`config.mk`:
```
export PLATFORM = ihp-sg13g2
export DESIGN_NAME = alu_operand_entry_flat
export DESIGN_NICKNAME = d
export VERILOG_FILES = /design/src/rtl/alu_operand_entry_if.sv /design/src/rtl/alu_operand_entry.sv /design/src/flat_wrapper.sv
export SDC_FILE = /design/constraint.sdc
export NUM_CORES = 1
export LEC_CHECK = 0
export ABC_AREA = 1
export CORE_MARGIN = 20
export CORE_UTILIZATION = 45
export CTS_BUF_LIST = sg13g2_buf_4
export CTS_CLUSTER_SIZE = 5
export DETAILED_ROUTE_END_ITERATION = 10
export DONT_BUFFER_PORTS = 1
export PLACE_DENSITY = 0.63
export SYNTH_ARGS = -nofsm -noshare
export SYNTH_HDL_FRONTEND = slang
export SYNTH_SLANG_ARGS = --single-unit
```
`constraint.sdc`:
```
create_clock -name clk -period 2.3 [get_ports clk]
set_input_delay 0.46 -clock clk [delete_from_list [all_inputs] [get_ports clk]]
set_output_delay 0.46 -clock clk [all_outputs]
set_load 0.005 [all_outputs]
```
`src/rtl/alu_operand_entry_if.sv`:
```
// Bus between the operand-entry sequencer and its surroundings:
// slide switches, step button, ALU operands/result and display outputs.
interface alu_operand_entry_if;
  logic [31:0] sw;
  logic        btn;
  logic [31:0] alu_out;
  logic [3:0]  alu_flags;
  logic [31:0] a;
  logic [31:0] b;
  logic [3:0]  op;
  logic [31:0] disp_data;
  logic [3:0]  flags;
  logic [1:0]  state;
  logic        done;

  modport master (
    input  sw, btn, alu_out, alu_flags,
    output a, b, op, disp_data, flags, state, done
  );

  modport slave (
    output sw, btn, alu_out, alu_flags,
    input  a, b, op, disp_data, flags, state, done
  );
endinterface

```
`src/rtl/alu_operand_entry.sv`:
```
// Debounced single-button sequencer that loads ALU operands and opcode from
// the slide switches, waits the ALU latency and captures result and flags.
//
// state   | meaning
// GET_A   | preview sw, press latches operand A
// GET_B   | preview sw, press latches operand B
// GET_OP  | preview sw, press latches opcode and starts EXEC
// EXEC    | ALU_LAT cycles, button ignored, last cycle captures result/flags
// SHOW    | show captured result, press returns to GET_A
module alu_operand_entry #(
  parameter int DEB_CYCLES = 16,
  parameter int ALU_LAT    = 1
) (
  input  logic                       clk,
  input  logic                       rst,
  alu_operand_entry_if.master        bus
);

  localparam int CW = $clog2(DEB_CYCLES);
  localparam int EW = (ALU_LAT > 1) ? $clog2(ALU_LAT) : 1;
  localparam logic [CW-1:0] DEB_TC    = CW'(DEB_CYCLES - 1);
  localparam logic [EW-1:0] EXEC_LOAD = EW'(ALU_LAT - 1);

  typedef enum logic [2:0] {
    ST_GET_A  = 3'd0,
    ST_GET_B  = 3'd1,
    ST_GET_OP = 3'd2,
    ST_EXEC   = 3'd3,
    ST_SHOW   = 3'd4
  } state_t;

  state_t        state_q, state_d;
  logic          s1_q, s1_d;
  logic          s2_q, s2_d;
  logic          deb_q, deb_d;
  logic          deb_prev_q, deb_prev_d;
  logic          done_q, done_d;
  logic [CW-1:0] cnt_q, cnt_d;
  logic [EW-1:0] exec_cnt_q, exec_cnt_d;
  logic [31:0]   a_q, a_d;
  logic [31:0]   b_q, b_d;
  logic [31:0]   result_q, result_d;
  logic [3:0]    op_q, op_d;
  logic [3:0]    flags_q, flags_d;
  logic          press;

  always_ff @(posedge clk) begin
    if (rst) begin
      state_q    <= ST_GET_A;
      s1_q       <= 1'b0;
      s2_q       <= 1'b0;
      deb_q      <= 1'b0;
      deb_prev_q <= 1'b0;
      done_q     <= 1'b0;
      cnt_q      <= '0;
      exec_cnt_q <= '0;
      a_q        <= '0;
      b_q        <= '0;
      result_q   <= '0;
      op_q       <= '0;
      flags_q    <= '0;
    end else begin
      state_q    <= state_d;
      s1_q       <= s1_d;
      s2_q       <= s2_d;
      deb_q      <= deb_d;
      deb_prev_q <= deb_prev_d;
      done_q     <= done_d;
      cnt_q      <= cnt_d;
      exec_cnt_q <= exec_cnt_d;
      a_q        <= a_d;
      b_q        <= b_d;
      result_q   <= result_d;
      op_q       <= op_d;
      flags_q    <= flags_d;
    end
  end

  always_comb begin
    s1_d       = bus.btn;
    s2_d       = s1_q;
    deb_d      = deb_q;
    cnt_d      = '0;
    deb_prev_d = deb_q;
    press      = deb_q & ~deb_prev_q;
    // cnt only runs while the synchronized level disagrees with deb
    if (s2_q != deb_q) begin
      if (cnt_q == DEB_TC) begin
        deb_d = s2_q;
      end else begin
        cnt_d = cnt_q + 1'b1;
      end
    end

    state_d    = state_q;
    exec_cnt_d = exec_cnt_q;
    a_d        = a_q;
    b_d        = b_q;
    op_d       = op_q;
    result_d   = result_q;
    flags_d    = flags_q;
    done_d     = 1'b0;
    case (state_q)
      ST_GET_A: if (press) begin
        a_d     = bus.sw;
        state_d = ST_GET_B;
      end
      ST_GET_B: if (press) begin
        b_d     = bus.sw;
        state_d = ST_GET_OP;
      end
      ST_GET_OP: if (press) begin
        op_d       = bus.sw[3:0];
        exec_cnt_d = EXEC_LOAD;
        state_d    = ST_EXEC;
      end
      ST_EXEC: begin
        if (exec_cnt_q == '0) begin
          result_d = bus.alu_out;
          flags_d  = bus.alu_flags;
          done_d   = 1'b1;
          state_d  = ST_SHOW;
        end else begin
          exec_cnt_d = exec_cnt_q - 1'b1;
        end
      end
      ST_SHOW: if (press) begin
        state_d = ST_GET_A;
      end
      default: state_d = ST_GET_A;
    endcase
  end

  always_comb begin
    bus.state     = 2'd0;
    bus.disp_data = bus.sw;
    case (state_q)
      ST_GET_B:  bus.state = 2'd1;
      ST_GET_OP: bus.state = 2'd2;
      ST_EXEC: begin
        bus.state     = 2'd2;
        bus.disp_data = result_q;
      end
      ST_SHOW: begin
        bus.state     = 2'd3;
        bus.disp_data = result_q;
      end
      default: ;
    endcase
  end

  assign bus.a     = a_q;
  assign bus.b     = b_q;
  assign bus.op    = op_q;
  assign bus.flags = flags_q;
  assign bus.done  = done_q;

endmodule
```
`src/flat_wrapper.sv`:
```
// flat-port wrapper written by rule: the top's interface ports become plain ports
module alu_operand_entry_flat 
#(
  parameter int DEB_CYCLES = 16,
  parameter int ALU_LAT    = 1
)
  (clk, rst, bus_sw, bus_btn, bus_alu_out, bus_alu_flags, bus_a, bus_b, bus_op, bus_disp_data, bus_flags, bus_state, bus_done);
  alu_operand_entry_if bus_i ();
  input  logic clk;
  input  logic rst;
  input wire logic [$bits(bus_i.sw)-1:0] bus_sw;
  input wire logic [$bits(bus_i.btn)-1:0] bus_btn;
  input wire logic [$bits(bus_i.alu_out)-1:0] bus_alu_out;
  input wire logic [$bits(bus_i.alu_flags)-1:0] bus_alu_flags;
  output wire logic [$bits(bus_i.a)-1:0] bus_a;
  output wire logic [$bits(bus_i.b)-1:0] bus_b;
  output wire logic [$bits(bus_i.op)-1:0] bus_op;
  output wire logic [$bits(bus_i.disp_data)-1:0] bus_disp_data;
  output wire logic [$bits(bus_i.flags)-1:0] bus_flags;
  output wire logic [$bits(bus_i.state)-1:0] bus_state;
  output wire logic [$bits(bus_i.done)-1:0] bus_done;
  assign bus_i.sw = bus_sw;
  assign bus_i.btn = bus_btn;
  assign bus_i.alu_out = bus_alu_out;
  assign bus_i.alu_flags = bus_alu_flags;
  assign bus_a = bus_i.a;
  assign bus_b = bus_i.b;
  assign bus_op = bus_i.op;
  assign bus_disp_data = bus_i.disp_data;
  assign bus_flags = bus_i.flags;
  assign bus_state = bus_i.state;
  assign bus_done = bus_i.done;
  alu_operand_entry #(.DEB_CYCLES(DEB_CYCLES), .ALU_LAT(ALU_LAT)) u_core (.clk(clk), .rst(rst), .bus(bus_i));
endmodule
```
==> results of run 1 <==
-- cells by family after synthesis --
group	Yosys count	synth area share [%]
xor gates and xnor gates	2	0.265
other	1	0.0662
AOI/OAI and AO/OA	73	6.04
DFF	116	51.9
buffers and inverters	90	8.00
and+or+nand+nor	413	33.8
-- worst max-delay path, delay by kind of cell, from the launching register on --
kind	cells	cell delay, ns
AOI/OAI and AO/OA	1	0.07
buffers and inverters	4	0.54
DFF	1	0.21
and+or+nand+nor	4	0.43
-- path summary, 6_finish.rpt --
| check | start | to | depth (start not counted) |
|---|---|---|---|
| worst max-delay path | u_core.state_q[0]$_SDFFE_PP0P_ | bus_disp_data[5] | 9 |
| worst max register to register | u_core.state_q[2]$_SDFFE_PP0P_ | u_core.bus.b[12]$_SDFFE_PP0P_ | 8 |
| worst min-delay path | rst | u_core.result_q[29]$_SDFFE_PP0P_ | 1 |
| worst min register to register | u_core.s1_q$_SDFF_PP0_ | u_core.s2_q$_SDFF_PP0_ | 1 |
-- Yosys cell counts (12+ instances only) --
cell      number
nand2_1      180
dfrbpq_1     116
nand3_1       70
nor2b_1       42
nand2b_1      39
a21oi_1       38
inv_1         36
o21ai_1       35
nand2b_2      30
nor2b_2       30
buf_2         16
nor2_1        13
buf_1         12
-- flip-flops by register name, indices dropped and copies added, names as in the netlist --
signal and count:
u_core.bus.b 32, u_core.bus.a 32, u_core.s2_q 1, u_core.bus.flags 4
u_core.deb_prev_d 1, u_core.deb_prev_q 1, u_core.bus.op 4, u_core.bus.done 1
u_core.result_q 32, u_core.s1_q 1, u_core.cnt_q 4, u_core.state_q 3
-- report_power, final --
part / internal, mW / switching, mW
sequential: 2.73 / 0.000729
clock: 0.790 / 0.583
combinational: 0.0228 / 0.0823
total: 3.54 / 0.666
-- layer usage --
layer	global-route usage (%)	routed length, um	up-vias
Metal3	14.4	11500	51
Metal2	21.3	13500	2171
Metal4	0	182	0
Metal1	-	-	2539
Metal5	0	0	-
-- layout make-up --
cell class                 count  share of cell area [%]
clock buffer                  49                    5.75
clock inverter                12                   0.528
inverter                      40                    1.82
multi-input combinational    488                    35.5
sequential                   116                    45.9
tie                          116                    6.81
timing repair buffer          62                    3.67
-- metrics by stage --
| step | power [mW] | cell area [um^2] |
|---|---|---|
| 4_1_cts | 4.23 | 12400 |
| 3_3_place_gp | 2.86 | 11600 |
| 5_1_grt | 4.36 | 12400 |
| 6_report | 4.21 | 12400 |
| 3_5_place_dp | 2.86 | 11600 |
| 2_1_floorplan | 2.84 | 11800 |
-- repair_timing --
action,4_1_cts,5_1_grt
endpoints found under the setup margin,0,2
gates resized for setup,0,1
setup buffers,0,0
==> out/metrics.yaml, run 1 <==
syn-cell-area_um2: 11000
h-tree-depth: 5
clk_latency_ns: 0.39
cp_max_fo: 8
critPathSlowestCell: "dfrbpq_1"
cts-buffers-inserted: 49
drt-total-wl_um: 25200
io_buffers: 0
ys.flop_type: "dfrbpq_1"
fin_cells: 883
final_util_pct: 52.6
skew_ns: 0.0101
grt_pass1_vias: 4946
arrival_ns: 1.65
nNetsFinal: 944
place_hpwl_um: 20000
max_freq_ghz: 0.475
num_vias: 4761
grt_max_degree: 44
ios: 178
ys_types: 23
multi_input_area_um2: 4390
holdWs_ns: 0.123
setup_ws_ns: 0.193
clockBufferDepth: 3
ys_seq_area_share_pct: 51.9
routabilityCongestion: 0.551
dieArea_um2: 38400
die_h_um: 196
cap_violations: 0
critPathRequiredTime_ns: 1.84
die_w_um: 196
nFillCells: 1400
drv_fanout: 1
maxSlewHeadroom_pct: 78.8
diodes: 0
drv_slew: 0
ctsHoldBuffers: 0
slowest_delay_ns: 0.21
overflow: 0
wl_per_cell_um: 28.5
dp_slack_ns: 0.565
worstMarginPinSlew_ns: 0.533
dr.pass1.iters: 4
hold_viol_final: 0
finalSetupViolCount: 0
hold_path_class: "primary input to flop"
rsz0062_at_grt: "false"
numClockSinks: 116
fp-row-count: 40
outcome: "finished, violations left"
regArea_um2: 5680
placedCellCount: 822
reg2reg_setup_slack_ns: 0.80
layout_commonest_cell: "nand2_1"
drt-initial-drc-count: 195
pwr_density_cell_nw_per_um2: 340
clk_pin_slew_ns: 0.04
crit_chain: "inv_2, nor2_1, nand2_1, nand2_2, buf_1, buf_1, buf_2, nand2_1, o21ai_1"
fin_crit_ns: 2.11
via_per_inst: 5.39
initial_utilization_pct: 46.6
crit_type: "flop to output port"
tns_ns: 0
synth_top_cell_area_share_pct: 51.9
leakage_nw: 737
final_cell_mix: "nand2_1 (180), dfrbpq_1 (116), tiehi (116)"
yosysWarnings: 1
end_kind: "output port"
core_um2: 23500
final_layout_size_suffix_gt1_share_pct: 13.8
period_share_pct: 91.6
ir_drop_mv: 4.79
area.growth.synth_to_final_pct: 12.9
synth.largest_area_cell: "dfrbpq_1"
synth_cells: 695
root_buffer: "buf_4"
grt_usage_pct: 8.74
yosys-top-cells-area: "dfrbpq_1 (52%), nand2_1 (12%), nand3_1 (5.8%), nand2b_2 (4.0%), nor2b_2 (3.5%)"
taps: 0
antenna_found_initial: 0
violations: "fanout limit"
start_kind: "flop"
ant_nets: 0
drc_errors: 0
avgSynthCellArea_um2: 15.8
grt_pass1_wl_um: 37200
cts_tree: "done"
ys_seq_elements: 116
Note: power is estimated with default switching activity, not from simulation.
==> run 2, diff against run 1 <==
Settings changed: SETUP_SLACK_MARGIN set to 0.2.
==> run 2 against run 1 <==
  * The run still ends with fanout limit unresolved
  * Die area unchanged
  * Via count fell by 0.13%
  * Fmax is 9.0% higher
  * Sequential power about the same
  * Non-clock buffer count rose by 2
  * Worst hold slack got worse by 0.00094 ns
  * Critical endpoint is now bus_disp_data[13]
  * Largest cell class unchanged
  * Largest power group unchanged
==> out/metrics.yaml, run 2 (synthesis results as in run 1) <==
io_buffers: 0
drt-total-wl_um: 25100
cp_max_fo: 8
dieArea_um2: 38400
crit_type: "flop to output port"
max_freq_ghz: 0.517
taps: 0
tns_ns: 0
holdWs_ns: 0.122
antenna_found_initial: 0
setup_ws_ns: 0.367
final_util_pct: 52.7
crit_chain: "inv_2, nand3_1, nand2_2, buf_2, buf_1, nand2_1, o21ai_1, buf_2"
diodes: 0
drv_slew: 0
pwr-share-clk_pct: 32.6
rsz0062_at_grt: "false"
clk_latency_ns: 0.39
pwr_density_cell_nw_per_um2: 339
arrival_ns: 1.47
nNetsFinal: 946
cap_violations: 0
crit_top_cell: "buf_2"
start_kind: "flop"
routabilityCongestion: 0.551
end_kind: "output port"
hold_viol_final: 0
ant_nets: 0
hp-start: "rst"
slowest_delay_ns: 0.22
min_to: "u_core.result_q[29]$_SDFFE_PP0P_"
intPower_mw: 3.54
hold_path_class: "primary input to flop"
h-tree-depth: 5
period_share_pct: 84.1
dp_slack_ns: 0.565
maxSlewHeadroom_pct: 78.3
fin_crit_ns: 1.93
grt_pass1_wl_um: 37200
root_buffer: "buf_4"
critPathRequiredTime_ns: 1.84
p_switching_mw: 0.663
via_per_inst: 5.37
finalPower_mw: 4.21
die_h_um: 196
outcome: "finished, violations left"
num_vias: 4755
ir_drop_mv: 4.80
leakage_nw: 735
drt-initial-drc-count: 207
final_cell_mix: "nand2_1 (179), dfrbpq_1 (116), tiehi (116)"
swShare_pct: 15.8
ios: 178
worstMarginPinSlew_ns: 0.544
p_comb_share_pct: 2.5
overflow: 0
finalSetupViolCount: 0
fp-row-count: 40
regToRegEndpoint: "u_core.bus.b[12]$_SDFFE_PP0P_"
layout_commonest_cell: "nand2_1"
initial_utilization_pct: 46.6
clk_pin_slew_ns: 0.04
grt_usage_pct: 8.75
drv_fanout: 1
holdPathStages: 1
die_w_um: 196
rr_worst_depth: 8
dr.pass1.iters: 4
cts-buffers-inserted: 49
skew_ns: 0.0102
violations: "fanout limit"
critical_path.startpoint: "u_core.state_q[1]$_SDFFE_PP0P_"
grt_max_degree: 44
grt_pass1_vias: 4947
r2r-start: "u_core.state_q[2]$_SDFFE_PP0P_"
drc_errors: 0
area.growth.synth_to_final_pct: 13.1
core_um2: 23500
final_layout_size_suffix_gt1_share_pct: 14.1
place_hpwl_um: 20000
critPathSlowestCell: "dfrbpq_1"
cts_tree: "done"
reg2reg_setup_slack_ns: 0.79
numClockSinks: 116
pwr-share-seq_pct: 64.9
wl_per_cell_um: 28.4
clockBufferDepth: 3
[run 2: per-layer routing]
layer / global-route usage (%) / vias up / wire (um) / part of all wire (%)
Metal1: - / 2544 / - / -
Metal2: 21.4 / 2153 / 13200 / 52
Metal3: 14.4 / 58 / 11500 / 46
Metal4: 0 / 0 / 412 / 1.6
Metal5: 0 / - / 0 / 0
[run 2: power groups by stage]
stage | logic (mW) | registers (mW) | clock network (mW)
floorplan | 0.0781 | 2.76 | 0
global placement | 0.102 | 2.76 | 0
detailed placement | 0.102 | 2.76 | 0
CTS | 0.102 | 2.73 | 1.40
global route | 0.119 | 2.73 | 1.51
finish | 0.105 | 2.73 | 1.37
[run 2: area by class of cell]
type / instances / area [um^2]
Fill cell: 1403 / 11100
Sequential cell: 116 / 5680
Multi-Input combinational cell: 488 / 4390
Tie cell: 116 / 842
Clock buffer: 49 / 711
Timing Repair Buffer: 64 / 472
Inverter: 40 / 225
Clock inverter: 12 / 65.3
[run 2: repair_timing]
item | CTS | global route
resized for setup | 2 | 2
endpoints found under the setup margin | 7 | 14
pin swaps | 0 | 1
setup buffers | 0 | 2
hold buffers | 0 | 0
gates cloned | 0 | 0
[run 2: worst max path at each step]
| stage | end | depth (start not counted) | slack, ns |
|---|---|---|---|
| 2_1_floorplan | bus_disp_data[10] | 8 | 1.12 |
| 6_report | bus_disp_data[13] | 8 | 0.37 |
| 5_1_grt | bus_disp_data[5] | 8 | 0.21 |
| 3_5_place_dp | bus_disp_data[5] | 9 | 0.56 |
| 3_3_place_gp | bus_disp_data[5] | 9 | 0.66 |
| 4_1_cts | bus_disp_data[5] | 8 | 0.23 |
[run 2: through the flow]
| step | instances | cell area, um^2 |
|---|---|---|
| after floorplan | 810 | 11800 |
| after CTS | 883 | 12400 |
| final | 885 | 12400 |
| after global placement | 822 | 11600 |
| after global routing | 885 | 12400 |
| after detailed placement | 822 | 11600 |
[run 2: critical path: cells and delay by family (launching register included)]
family | cells | cell delay [ns]
flip-flops | 1 | 0.22
AND/OR/NAND/NOR | 3 | 0.33
AO/OA/AOI/OAI | 1 | 0.05
buffers and inverters | 4 | 0.47
